## src/rtl/spi_cmd_scheduler.sv

```systemverilog
// Command FIFO and transfer sequencer feeding Spi_Protocol; returns the captured byte per command.
// Optional: define SPI_SCHED_ERR_EN to drop cs==2'b11 commands and raise a sticky err flag.
module spi_cmd_scheduler #(
  parameter int         DEPTH       = 4,
  parameter int         XFER_CYCLES = 18,
  parameter logic [1:0] IDLE_CS     = 2'b00
) (
  input  logic                     clk,
  input  logic                     reset,
  input  logic                     cmd_valid,
  output logic                     cmd_ready,
  input  logic [1:0]               cmd_cs,
  input  logic [1:0]               cmd_rw,
  input  logic [1:0]               cmd_mode,
  input  logic [7:0]               cmd_data,
  output logic [1:0]               spi_cs,
  output logic [1:0]               spi_rw,
  output logic [1:0]               spi_mode,
  output logic [7:0]               spi_data,
  input  logic [7:0]               spi_rdata,
  output logic                     rsp_valid,
  input  logic                     rsp_ready,
  output logic [7:0]               rsp_data,
  output logic [1:0]               rsp_cs,
  output logic [$clog2(DEPTH):0]   fifo_count,
  output logic                     busy,
  output logic                     err
);
  localparam int AW  = $clog2(DEPTH);
  localparam int CNW = (XFER_CYCLES > 1) ? $clog2(XFER_CYCLES) : 1;
  localparam logic [AW:0]  FULL     = (AW+1)'(DEPTH);
  localparam logic [CNW-1:0] CNT_LD = CNW'(XFER_CYCLES - 1);

  typedef struct packed {
    logic [1:0] cs;
    logic [1:0] rw;
    logic [1:0] mode;
    logic [7:0] data;
  } cmd_t;

  typedef enum logic [1:0] {IDLE, LOAD, XFER, RESP} state_t;

  state_t         state_q, state_d;
  cmd_t           mem_q [DEPTH];
  cmd_t           mem_d [DEPTH];
  logic [AW-1:0]  wptr_q, wptr_d, rptr_q, rptr_d;
  logic [AW:0]    count_q, count_d;
  logic [CNW-1:0] cnt_q, cnt_d;
  logic [1:0]     spi_cs_q, spi_cs_d, spi_rw_q, spi_rw_d, spi_mode_q, spi_mode_d;
  logic [7:0]     spi_data_q, spi_data_d;
  logic           rsp_valid_q, rsp_valid_d;
  logic [7:0]     rsp_data_q, rsp_data_d;
  logic [1:0]     rsp_cs_q, rsp_cs_d;
  logic           drop, push, pop;
  cmd_t           head;

`ifdef SPI_SCHED_ERR_EN
  logic err_q, err_d;
  assign drop = (cmd_cs == 2'b11);
  always_comb err_d = err_q | (cmd_valid & cmd_ready & drop);
  always_ff @(posedge clk or negedge reset) begin
    if (!reset) err_q <= 1'b0;
    else        err_q <= err_d;
  end
  assign err = err_q;
`else
  assign drop = 1'b0;
  assign err  = 1'b0;
`endif

  // Readiness depends on count only, so a same-cycle pop never frees a slot early.
  assign cmd_ready = (count_q != FULL);
  assign push      = cmd_valid & cmd_ready & ~drop;
  assign head      = mem_q[rptr_q];

  always_comb begin
    state_d     = state_q;
    cnt_d       = cnt_q;
    spi_cs_d    = spi_cs_q;
    spi_rw_d    = spi_rw_q;
    spi_mode_d  = spi_mode_q;
    spi_data_d  = spi_data_q;
    rsp_valid_d = rsp_valid_q;
    rsp_data_d  = rsp_data_q;
    rsp_cs_d    = rsp_cs_q;
    pop         = 1'b0;
    case (state_q)
      IDLE: if (count_q != '0) begin
        pop        = 1'b1;
        spi_cs_d   = head.cs;
        spi_rw_d   = head.rw;
        spi_mode_d = head.mode;
        spi_data_d = head.data;
        state_d    = LOAD;
      end
      LOAD: begin
        cnt_d   = CNT_LD;
        state_d = XFER;
      end
      XFER: if (cnt_q == '0) begin
        rsp_data_d  = spi_rdata;
        rsp_cs_d    = spi_cs_q;
        rsp_valid_d = 1'b1;
        spi_cs_d    = IDLE_CS;
        spi_rw_d    = 2'b00;
        spi_data_d  = 8'h00;
        state_d     = RESP;
      end else begin
        cnt_d = cnt_q - CNW'(1);
      end
      RESP: if (rsp_ready) begin
        rsp_valid_d = 1'b0;
        state_d     = IDLE;
      end
      default: state_d = IDLE;
    endcase
  end

  always_comb begin
    mem_d   = mem_q;
    wptr_d  = wptr_q;
    rptr_d  = rptr_q;
    count_d = count_q + (AW+1)'(push) - (AW+1)'(pop);
    if (push) begin
      mem_d[wptr_q] = '{cs: cmd_cs, rw: cmd_rw, mode: cmd_mode, data: cmd_data};
      wptr_d        = wptr_q + AW'(1);
    end
    if (pop) rptr_d = rptr_q + AW'(1);
  end

  always_ff @(posedge clk or negedge reset) begin
    if (!reset) begin
      state_q     <= IDLE;
      for (int i = 0; i < DEPTH; i++) mem_q[i] <= '0;
      wptr_q      <= '0;
      rptr_q      <= '0;
      count_q     <= '0;
      cnt_q       <= '0;
      spi_cs_q    <= IDLE_CS;
      spi_rw_q    <= 2'b00;
      spi_mode_q  <= 2'b00;
      spi_data_q  <= 8'h00;
      rsp_valid_q <= 1'b0;
      rsp_data_q  <= 8'h00;
      rsp_cs_q    <= 2'b00;
    end else begin
      state_q     <= state_d;
      mem_q       <= mem_d;
      wptr_q      <= wptr_d;
      rptr_q      <= rptr_d;
      count_q     <= count_d;
      cnt_q       <= cnt_d;
      spi_cs_q    <= spi_cs_d;
      spi_rw_q    <= spi_rw_d;
      spi_mode_q  <= spi_mode_d;
      spi_data_q  <= spi_data_d;
      rsp_valid_q <= rsp_valid_d;
      rsp_data_q  <= rsp_data_d;
      rsp_cs_q    <= rsp_cs_d;
    end
  end

  assign spi_cs     = spi_cs_q;
  assign spi_rw     = spi_rw_q;
  assign spi_mode   = spi_mode_q;
  assign spi_data   = spi_data_q;
  assign rsp_valid  = rsp_valid_q;
  assign rsp_data   = rsp_data_q;
  assign rsp_cs     = rsp_cs_q;
  assign fifo_count = count_q;
  assign busy       = (state_q != IDLE) || (count_q != '0);
endmodule

```

## config.mk

```make
export PLATFORM = asap7
export DESIGN_NAME = spi_cmd_scheduler
export DESIGN_NICKNAME = d
export VERILOG_FILES = /design/src/rtl/spi_cmd_scheduler.sv
export SDC_FILE = /design/constraint.sdc
export NUM_CORES = 1
export LEC_CHECK = 0
export BUFFER_PORTS_ARGS = -buffer_cell BUFx2_ASAP7_75t_R
export CAP_MARGIN = 0
export CORE_UTILIZATION = 35
export CORNER = BC
export DETAILED_ROUTE_END_ITERATION = 6
export PLACE_DENSITY_LB_ADDON = 0.15
export REMOVE_ABC_BUFFERS = 1
export SLEW_MARGIN = 10
export SYNTH_ARGS = -nofsm -noshare
export SYNTH_HDL_FRONTEND = slang
export SYNTH_SLANG_ARGS = --single-unit
```

## constraint.sdc

```tcl
# times in ps, capacitances in fF
create_clock -name clk -period 320 [get_ports clk]
set_input_delay 16 -clock clk [delete_from_list [all_inputs] [get_ports clk]]
set_output_delay 16 -clock clk [all_outputs]
set_load 1 [all_outputs]
```

* Yosys cells after proc, flatten, opt, wreduce, memory -nomap -nowiden
Index checks and enable logic that the tools add are counted.
Cells by class: bitwise logic cells 3, add/subtract/negate cells 5, mux-type cells 25, reductions and logical operators 15, order comparisons 3, equality and inequality tests 8
Operators with widths (number):
- 56-bit bitwise mux | 1
- 14-bit 2-to-1 mux | 3
- 14-bit binary-select mux with 2-bit select | 1
- 14-bit demux with 2-bit select | 1
- 8-bit 2-to-1 mux | 2
- 8-bit one-hot mux with 2 select lines | 1
- 2-bit 2-to-1 mux | 6
- 5-bit one-hot mux with 2 select lines | 1
- 3-bit AND reduction | 3
- 2-bit != test, second input constant | 4
- 2-bit one-hot mux with 2 select lines | 2
- 2-bit one-hot mux with 4 select lines | 1
- 2-bit nonzero test | 4
- 3-bit >= comparator, second input constant | 2
- 2-bit NOT with 3-bit output | 2
- 2-bit AND reduction | 3
- 5-bit zero test | 1
- 5-bit 2-to-1 mux | 1
- 5-bit by 1-bit subtractor with 5-bit output, second input constant | 1
- 2-bit by 1-bit adder with 2-bit output, second input constant | 2
- 2-bit equality test, second input constant | 2
- 1-bit 2-to-1 mux | 4
- 3-bit by 1-bit adder with 3-bit output | 1
- 3-bit by 1-bit less-than comparator with 1-bit output, second input constant | 1
- other kinds (9) | 9
Word-level totals: flip-flop bits (word level) 95, output and inout bits 31

* Depth between registers and ports, before layout
Gate-level depths: netlist of run 1.
depth in word-level cells 6, mapped depth 8, gate-level depth less buffers 7

* Worst setup path before layout of run 1
No wires, ideal clock.
path kind flip-flop to flip-flop, start point reg count_q[1] (netlist: fifo_count[1]), end point reg count_q[2] (netlist: fifo_count[2]), buffers on the path 1, path slack 88.1 ps, arrival 217.2 ps, cell stages (with the launch flop) 8, period minus slack after synthesis 231.9 ps, cell sequence DFFASRHQNx1 -> AND3x4 -> NOR2x2 -> BUFx3 -> NAND2x1 -> FAx1 -> XNOR2x2 -> XNOR2x2
On the way: longest elaborated chain between the ends 4, elaborated cells on any way between the ends 7, those cells by class add/sub (2); eq/ne (1); mux (2); bitwise (1); reduce/logical (1)
RTL lines:
- from (decl) | line 47 | logic [AW:0] count_q, count_d;
- from (signal assigned) | line 151 | count_q <= count_d;
- 3-bit != test or 3-bit nonzero test (tied branches) | line 72, 88
- 1-bit AND or 1-bit 2-to-1 mux (tied branches) | line 73, 88
- 3-bit by 1-bit adder with 3-bit output or 1-bit 2-to-1 mux (tied branches) | line 123, 87
- 3-bit by 1-bit subtractor with 3-bit output * | line 123 | count_d = count_q + (AW+1)'(push) - (AW+1)'(pop);
- via count_d[2] | line 47
Mark *: on every way through the listed nets, which the timed path passes. The rest lies on a longest branch. A chain may end at the register's enable or synchronous reset.

* Worst setup path after layout of run 1
start point reg state_q[0], end point reg count_q[2] (netlist: fifo_count[2])
On the way: longest elaborated chain between the ends 3
RTL lines:
- from (decl) | line 43 | state_t state_q, state_d;
- from (signal assigned) | line 147 | state_q <= state_d;
- 2-bit zero test | line 87 | case (state_q)
- 1-bit 2-to-1 mux | line 87
- 3-bit by 1-bit subtractor with 3-bit output | line 123
- via count_d[2] | line 47
The timed path passes the listed nets, and every way through them passes these cells.

==> flow_summary.json, run 1 <==
{
  "num_rows": 52,
  "cp_data_arrival_time_ps": 287,
  "drt-total-wl_um": 1433,
  "fp.coreArea_um2": 199.4,
  "synth_cell_types": 35,
  "crit_start": "state_q[0]",
  "maxCapViolations": 0,
  "layout.cells.non_filler": 799,
  "insertion_delay_ps": 49,
  "maxSlewViolCount": 0,
  "rrSetupSlack_ps": 70,
  "multi_input_comb_area_um2": 27.88,
  "grt_pass1_wl_um": 2314,
  "synth_ff_type": "DFFASRHQNx1",
  "synth.largest_area_cell": "DFFASRHQNx1",
  "hold_viol_final": 0,
  "synth_area_leaders": "DFFASRHQNx1, AO21x1, OA211x2",
  "most-common-layout-cells": "BUFx2, DFFASRHQNx1, TIEHIx1, INVx1, AO21x1",
  "status": "complete, no violations",
  "via_per_inst": 6.154,
  "finalSetupViolCount": 0,
  "antenna_left": 0,
  "path_max_fanout": 13,
  "sw_frac_of_total": 0.3834,
  "cts.sinks": 95,
  "nets": 717,
  "internal_power_mw": 1.463,
  "clock.fmax_ghz": 3.998,
  "root_buffer": "BUFx4",
  "ys_seq_area_frac": 0.5064,
  "cts_tree": "built",
  "final_layout_size_suffix_gt1_frac": 0.2921,
  "placed_cell_area_um2": 79.74,
  "rsz0062_at_grt": "no",
  "switchingPower_mw": 0.9093,
  "wl_per_cell_um": 1.793,
  "power.density_nw_per_um2": 27680,
  "synthCells": 496,
  "cts_max_level": 3,
  "clk_pin_slew_ps": 19,
  "start_util": 0.3567,
  "num-fill-cells": 1081,
  "grt_max_degree": 49,
  "syn_to_final_growth_pct": 20.48,
  "r2r-end": "fifo_count[2]",
  "leakage_nw": 38.77,
  "ctsLongestPathBuffers": 2,
  "seq_power_share": 0.400,
  "design_area_um2": 85.69,
  "ys_ff_latch": 95,
  "dieWidth_um": 16.25,
  "first_global_vias": 4580,
  "critPathLaunchType": "flip-flop",
  "syn_area_um2": 71.12,
  "post-cts-setup-buffers": 0,
  "first_pass_iters": 3,
  "power_frac_clock": 0.116,
  "gr-total-overflow": 0,
  "grtUsageTotal": 0.06881,
  "hold_slack_ps": 0.7517,
  "worst_pin_slew_ps": 125.3,
  "insertedDiodeCount": 0,
  "reg2reg_depth": 7,
  "final_util": 0.4297,
  "via_count": 4917,
  "fin_worst_skew_ps": 3.160,
  "hp-class": "in2async",
  "ir_drop_uv": 4892,
  "placed_cells": 726,
  "regArea_um2": 36.01,
  "final_common_cell": "BUFx2",
  "fp.dieArea_um2": 264.2,
  "async_reset_ff_frac": 1.000,
  "tns_ps": 0,
  "yosys_warnings": 1,
  "reg2reg_from": "state_q[0]",
  "period_share": 0.7816,
  "drc": 0,
  "netlist.area_leader.share": 0.5064,
  "end_kind": "flip-flop",
  "combPwrFrac": 0.484,
  "postCtsHoldBufs": 50,
  "crit_type": "reg2reg",
  "drt-initial-drc-count": 104,
  "cp_data_required_time_ps": 357,
  "cts_buffers": 9,
  "syn_avg_cell_area_um2": 0.1434,
  "post_cts_resized": 0,
  "final.min_clock_period_ps": 250.1,
  "gp_congestion": 0.5457,
  "ios": 57,
  "dpl.hpwl_um": 926.6,
  "slew-limit-headroom": 0.6083,
  "port_buffers": 55,
  "die_h_um": 16.25
}
-- worst max-delay path: stages, from the launching register on --
cell and delay (ps):
DFFASRHQNx1 71, NAND2x1 35, OR2x2 26, XNOR2x2 25
AND2x2 15, FAx1 16, XNOR2x2 29, XNOR2x2 20
-- flip-flops by register name, indices dropped and copies added, names as in the netlist --
signal,count
rsp_data,8
cnt_q,5
spi_cs,2
spi_rw,2
rsp_valid,1
fifo_count,3
state_q,2
spi_data,8
wptr_q,2
rsp_cs,2
rptr_q,2
mem_q,56
spi_mode,2
-- cells by family after synthesis --
logic type | after synthesis | synth area share
simple gates | 134 | 0.1738
compound gates | 139 | 0.1999
fa+ha+maj | 2 | 0.004715
xor+xnor | 6 | 0.01353
flops | 95 | 0.5064
other cells | 2 | 0.001230
buf+inv | 118 | 0.1005
-- worst max-delay path by stage --
stage | slack (ps) | end
2_1_floorplan | 65 | spi_mode[1]
3_3_place_gp | 75 | fifo_count[2]
3_5_place_dp | 74 | fifo_count[2]
4_1_cts | 71 | fifo_count[2]
5_1_grt | 65 | fifo_count[2]
6_report | 70 | fifo_count[2]
-- final cells by class --
cell class,count,area share
inverter,86,0.04390
sequential,95,0.4203
timing repair buffer,121,0.1052
clock buffer,14,0.01923
multi-input combinational,281,0.3253
tie,96,0.04900
tap,104,0.03539
clock inverter,2,0.001702
-- power groups by stage --
stage | clock network (mW) | registers [mW] | logic [mW]
after floorplan | 0 | 0.988 | 0.901
after global placement | 0 | 0.961 | 1.13
after detailed placement | 0 | 0.964 | 1.14
after CTS | 0.280 | 0.950 | 1.15
after global routing | 0.292 | 0.964 | 1.21
final | 0.275 | 0.948 | 1.15
-- metrics by stage --
stage / worst slack (ps) / power [mW]
global route: 64.68 / 2.467
CTS: 71.13 / 2.384
floorplan: 65.50 / 1.890
finish: 69.88 / 2.372
global placement: 74.95 / 2.091
detailed placement: 74.09 / 2.100
-- cell usage after synthesis (all sizes together) (2+ instances only) --
cell type	count
AND5	2
INV	86
XNOR2	5
OA211	34
OR3	8
DFFASRHQN	95
AND3	35
OAI21	26
OR2	3
AOI21	2
NOR2	40
NAND2	39
AO21	67
BUF	32
OA21	8
AND2	5
-- metal layers --
metal  vias to the layer above  routed length, µm  global-route usage  part of all wire
M7                           -                  0                   0                 0
M6                           0                  0                   0                 0
M5                           0                 38             0.02039             0.027
M4                          38                 91             0.01815             0.064
M3                         187                710              0.1400              0.50
M2                        2800                593              0.1571              0.41
M1                        1892                  -                   -                 -
Power figures use the tool's default switching activity.
==> run 2, diff against run 1 <==
==> constraint.sdc (replaced) <==
# times in ps, capacitances in fF
create_clock -name clk -period 260 [get_ports clk]
set_input_delay 13 -clock clk [delete_from_list [all_inputs] [get_ports clk]]
set_output_delay 13 -clock clk [all_outputs]
set_load 1 [all_outputs]
==> flow_summary.json, run 2 (synthesis gave the netlist of run 1 again) <==
{
  "finalSetupViolCount": 0,
  "largest-register": "mem_q",
  "critPathLaunchType": "flip-flop",
  "rsz0062_at_grt": "no",
  "layout.cells.non_filler": 811,
  "fin_worst_skew_ps": 3.496,
  "hold_slack_ps": 2.185,
  "status": "complete, no violations",
  "p_total_mw": 2.931,
  "first_pass_iters": 3,
  "via_per_inst": 6.091,
  "ir_drop_uv": 8015,
  "syn_to_final_growth_pct": 21.40,
  "cp_data_arrival_time_ps": 248,
  "cts_tree": "built",
  "insertion_delay_ps": 49,
  "cts_buffers": 9,
  "start_util": 0.3567,
  "wl_per_cell_um": 1.814,
  "grtUsageTotal": 0.07015,
  "dieWidth_um": 16.25,
  "hp-class": "in2async",
  "post_cts_resized": 0,
  "route.m3.wl_um": 742,
  "gp_congestion": 0.5283,
  "largest_reg_flops": 56,
  "period_share": 0.8052,
  "gr-total-overflow": 0,
  "leakage_nw": 39.08,
  "power.density_nw_per_um2": 33950,
  "slew-limit-headroom": 0.5532,
  "final.min_clock_period_ps": 209.4,
  "m2Wirelength_um": 611,
  "grt_pass1_wl_um": 2372,
  "cts.sinks": 95,
  "postCtsHoldBufs": 64,
  "cts_max_level": 3,
  "tns_ps": 0,
  "ctsLongestPathBuffers": 2,
  "final_layout_size_suffix_gt1_frac": 0.3041,
  "crit_type": "reg2reg",
  "clk_pin_slew_ps": 20,
  "maxCapViolations": 0,
  "post-cts-setup-buffers": 0,
  "antenna_left": 0,
  "nets": 730,
  "fp.coreArea_um2": 199.4,
  "worst_pin_slew_ps": 143.0,
  "drt-initial-drc-count": 86,
  "cp_data_required_time_ps": 298,
  "ios": 57,
  "clock.fmax_ghz": 4.777,
  "root_buffer": "BUFx4",
  "final_common_cell": "BUFx2",
  "route.m4.wl_um": 82,
  "end_kind": "flip-flop",
  "path_max_fanout": 5,
  "drc": 0,
  "maxSlewViolCount": 0,
  "num_rows": 52,
  "grt_max_degree": 58,
  "final_util": 0.4330,
  "port_buffers": 55,
  "via_count": 4940,
  "first_global_vias": 4713,
  "hold_viol_final": 0,
  "fp.dieArea_um2": 264.2,
  "drt-total-wl_um": 1471,
  "die_h_um": 16.25,
  "insertedDiodeCount": 0,
  "placed_cells": 732,
  "most-common-layout-cells": "BUFx2, DFFASRHQNx1, TIEHIx1, INVx1, AO21x1",
  "dpl.hpwl_um": 941.5
}
run 2: layer usage:
layer / share of wire / GRT usage / vias up
M7: 0 / 0 / -
M6: 0 / 0 / 0
M5: 0.024 / 0.02008 / 0
M4: 0.056 / 0.01533 / 36
M3: 0.50 / 0.1425 / 180
M2: 0.42 / 0.1640 / 2807
M1: - / - / 1917
run 2: path summary, 6_finish.rpt:
check	start	cells after the start	to	slack, ps
worst max-delay path	fifo_count[0]	7	fifo_count[2]	51
worst min-delay path	reset	4	mem_q[41]	2
worst max register to register	fifo_count[0]	7	fifo_count[2]	51
worst min register to register	spi_data[1]	1	spi_data[1]	38
max in group asynchronous	reset	5	mem_q[55]	198
min in group clk	cmd_mode[0]	4	mem_q[50]	3
run 2: where the power goes:
part           leakage, nW  switching, mW  internal [mW]
Combinational         27.2          0.766          0.766
Clock                0.951          0.174          0.109
Sequential            10.9          0.191          0.926
Total                 39.1           1.13           1.80
run 2: cell type report:
cell class / instances / area, µm²
sequential: 95 / 36.01
fill: 1038 / 113.1
tap: 104 / 3.033
clock inverter: 1 / 0.07290
tie: 96 / 4.199
clock buffer: 14 / 1.283
inverter: 86 / 3.762
timing repair buffer: 134 / 10.10
multi-input combinational: 281 / 27.88
run 2: critical path, cell delays in order, from the launching register on:
cell and delay (ps):
DFFASRHQNx1 47, AND3x4 26, OR2x2 19, XNOR2x2 25
AND2x2 15, FAx1 17, XNOR2x2 28, XNOR2x2 20
run 2: through the flow:
stage / cell area, µm² / setup slack (ps)
4_1_cts: 86.34 / 51.17
3_5_place_dp: 80.32 / 52.72
6_report: 86.34 / 50.64
5_1_grt: 86.34 / 45.68
2_1_floorplan: 71.85 / 5.499
3_3_place_gp: 80.32 / 54.49
==> run 3, diff against run 2 <==
==> constraint.sdc (replaced) <==
# times in ps, capacitances in fF
create_clock -name clk -period 190 [get_ports clk]
set_input_delay 9.5 -clock clk [delete_from_list [all_inputs] [get_ports clk]]
set_output_delay 9.5 -clock clk [all_outputs]
set_load 1 [all_outputs]
==> flow_summary.json, run 3 (synthesis gave the netlist of run 1 again) <==
{
  "status": "finished with violations",
  "violations": "setup timing",
  "period_share": 1.045,
  "insertedDiodeCount": 0,
  "dieWidth_um": 16.25,
  "ir_drop_uv": 11060,
  "nets": 763,
  "hold_viol_final": 0,
  "cts_tree": "built",
  "internal_power_mw": 2.645,
  "hp-class": "in2reg",
  "cp_data_arrival_time_ps": 236,
  "design_area_um2": 89.94,
  "route.m3.wl_um": 752,
  "drt-total-wl_um": 1525,
  "root_buffer": "BUFx4",
  "most-common-layout-cells": "BUFx2, DFFASRHQNx1, TIEHIx1, INVx1, AO21x1",
  "dpl.hpwl_um": 981,
  "end_kind": "flip-flop",
  "maxCapViolations": 0,
  "final_layout_size_suffix_gt1_frac": 0.3401,
  "layout.cells.non_filler": 842,
  "via_count": 5149,
  "switchingPower_mw": 1.605,
  "fp.coreArea_um2": 199.4,
  "crit_type": "reg2reg",
  "final_util": 0.4511,
  "combPwrFrac": 0.545,
  "via_per_inst": 6.115,
  "finalSetupViolCount": 1,
  "p_total_mw": 4.250,
  "placed_cell_area_um2": 82.01,
  "rrSetupSlack_ps": -9,
  "antenna_left": 0,
  "worst_slack_ps": -8.517,
  "tns_ps": -8.517,
  "largest_reg_flops": 56,
  "cts.sinks": 95,
  "num-fill-cells": 1080,
  "endpoint": "fifo_count[2]",
  "grt_pass1_wl_um": 2443,
  "maxSlewViolCount": 0,
  "start_util": 0.3567,
  "grtUsageTotal": 0.07188,
  "m2Wirelength_um": 628,
  "largest-register": "mem_q",
  "fp.dieArea_um2": 264.2,
  "reg2reg_depth": 7,
  "reg2reg_from": "fifo_count[2]",
  "worst_pin_slew_ps": 86.40,
  "rsz0062_at_grt": "yes",
  "first_pass_iters": 3,
  "power.density_nw_per_um2": 47250,
  "seq_power_share": 0.359,
  "insertion_delay_ps": 48,
  "r2r-end": "fifo_count[2]",
  "first_global_vias": 4894,
  "clock.fmax_ghz": 5.037,
  "gp_congestion": 0.5226,
  "port_buffers": 55,
  "num_rows": 52,
  "route.m4.wl_um": 111,
  "cp_data_required_time_ps": 227,
  "sw_frac_of_total": 0.3777,
  "gr-total-overflow": 0,
  "drc": 0,
  "wl_per_cell_um": 1.811,
  "final.min_clock_period_ps": 198.5,
  "cts_max_level": 3,
  "fin_worst_skew_ps": 2.799,
  "drt-initial-drc-count": 107,
  "slew-limit-headroom": 0.7300,
  "critPathLaunchType": "flip-flop",
  "cts_buffers": 9,
  "grt_max_degree": 58,
  "ctsLongestPathBuffers": 2,
  "final_common_cell": "BUFx2",
  "power_frac_clock": 0.096,
  "clk_pin_slew_ps": 19,
  "ios": 57,
  "die_h_um": 16.25,
  "path_max_fanout": 2,
  "leakage_nw": 42.36,
  "syn_to_final_growth_pct": 26.47,
  "crit_start": "fifo_count[2]",
  "placed_cells": 746
}
-- run 3: cell types whose count changed in the layout (fill, tap and decap cells not counted), sizes merged --
cell	before	now
OR2	3	4
BUF	148	178
-- run 3: per-stage QoR --
stage                     hold slack, ps  setup slack, ps
after floorplan                   -7.404           -64.50
after global placement             24.72           -6.477
after detailed placement           24.74           -8.536
after CTS                         0.2583           -8.872
after global routing              0.1740           -12.13
final                              2.288           -8.517
-- run 3: worst min path at each step --
stage | from | to | slack (ps) | cells past startpoint
5_1_grt | cmd_data[0] | mem_q[42] | 0.2 | 4
3_5_place_dp | spi_rdata[6] | rsp_data[6] | 25 | 2
4_1_cts | cmd_data[7] | mem_q[49] | 0.3 | 4
3_3_place_gp | spi_rdata[3] | rsp_data[3] | 25 | 2
2_1_floorplan | reset | cnt_q[0] | -7 | 0
6_report | cmd_data[0] | mem_q[42] | 2 | 4
-- run 3: what timing repair did --
item	in CTS	in global routing
setup buffers	0	3
endpoints found under the setup margin	14	24
endpoints found under the hold margin	91	3
cloned	0	1
resized for setup	2	7
pin swaps	0	1
hold buffers	77	2
-- run 3: critical path, cell delays in order (launching register included) --
cell         delay [ps]
DFFASRHQNx1          46
AND3x4               22
OR2x2                15
XNOR2x2              25
AND2x4               14
FAx1                 16
XNOR2x2              28
XNOR2x2              20
-- run 3: layer usage --
metal  part of all wire  track usage  vias to the layer above
M3                 0.49       0.1468                      233
M7                    0            0                        -
M5                0.022      0.02024                        0
M2                 0.41       0.1677                     2897
M6                    0            0                        0
M4                0.073      0.01563                       37
M1                    -            -                     1982
-- run 3: power by group through the flow --
| stage | Clock, mW | Combinational [mW] | Sequential (mW) |
|---|---|---|---|
| floorplan | 0 | 1.52 | 1.66 |
| global placement | 0 | 2.11 | 1.54 |
| detailed placement | 0 | 2.13 | 1.55 |
| CTS | 0.416 | 2.27 | 1.52 |
| global route | 0.437 | 2.44 | 1.55 |
| finish | 0.409 | 2.31 | 1.53 |
-- run 3: layout make-up --
cell class,instances,area (µm²),area share
clock buffer,12,1.341,0.01491
tie,96,4.199,0.04669
inverter,86,3.776,0.04198
timing repair buffer,166,13.30,0.1478
multi-input combinational,282,28.21,0.3137
tap,104,3.033,0.03372
sequential,95,36.01,0.4004
clock inverter,1,0.07290,0.0008105
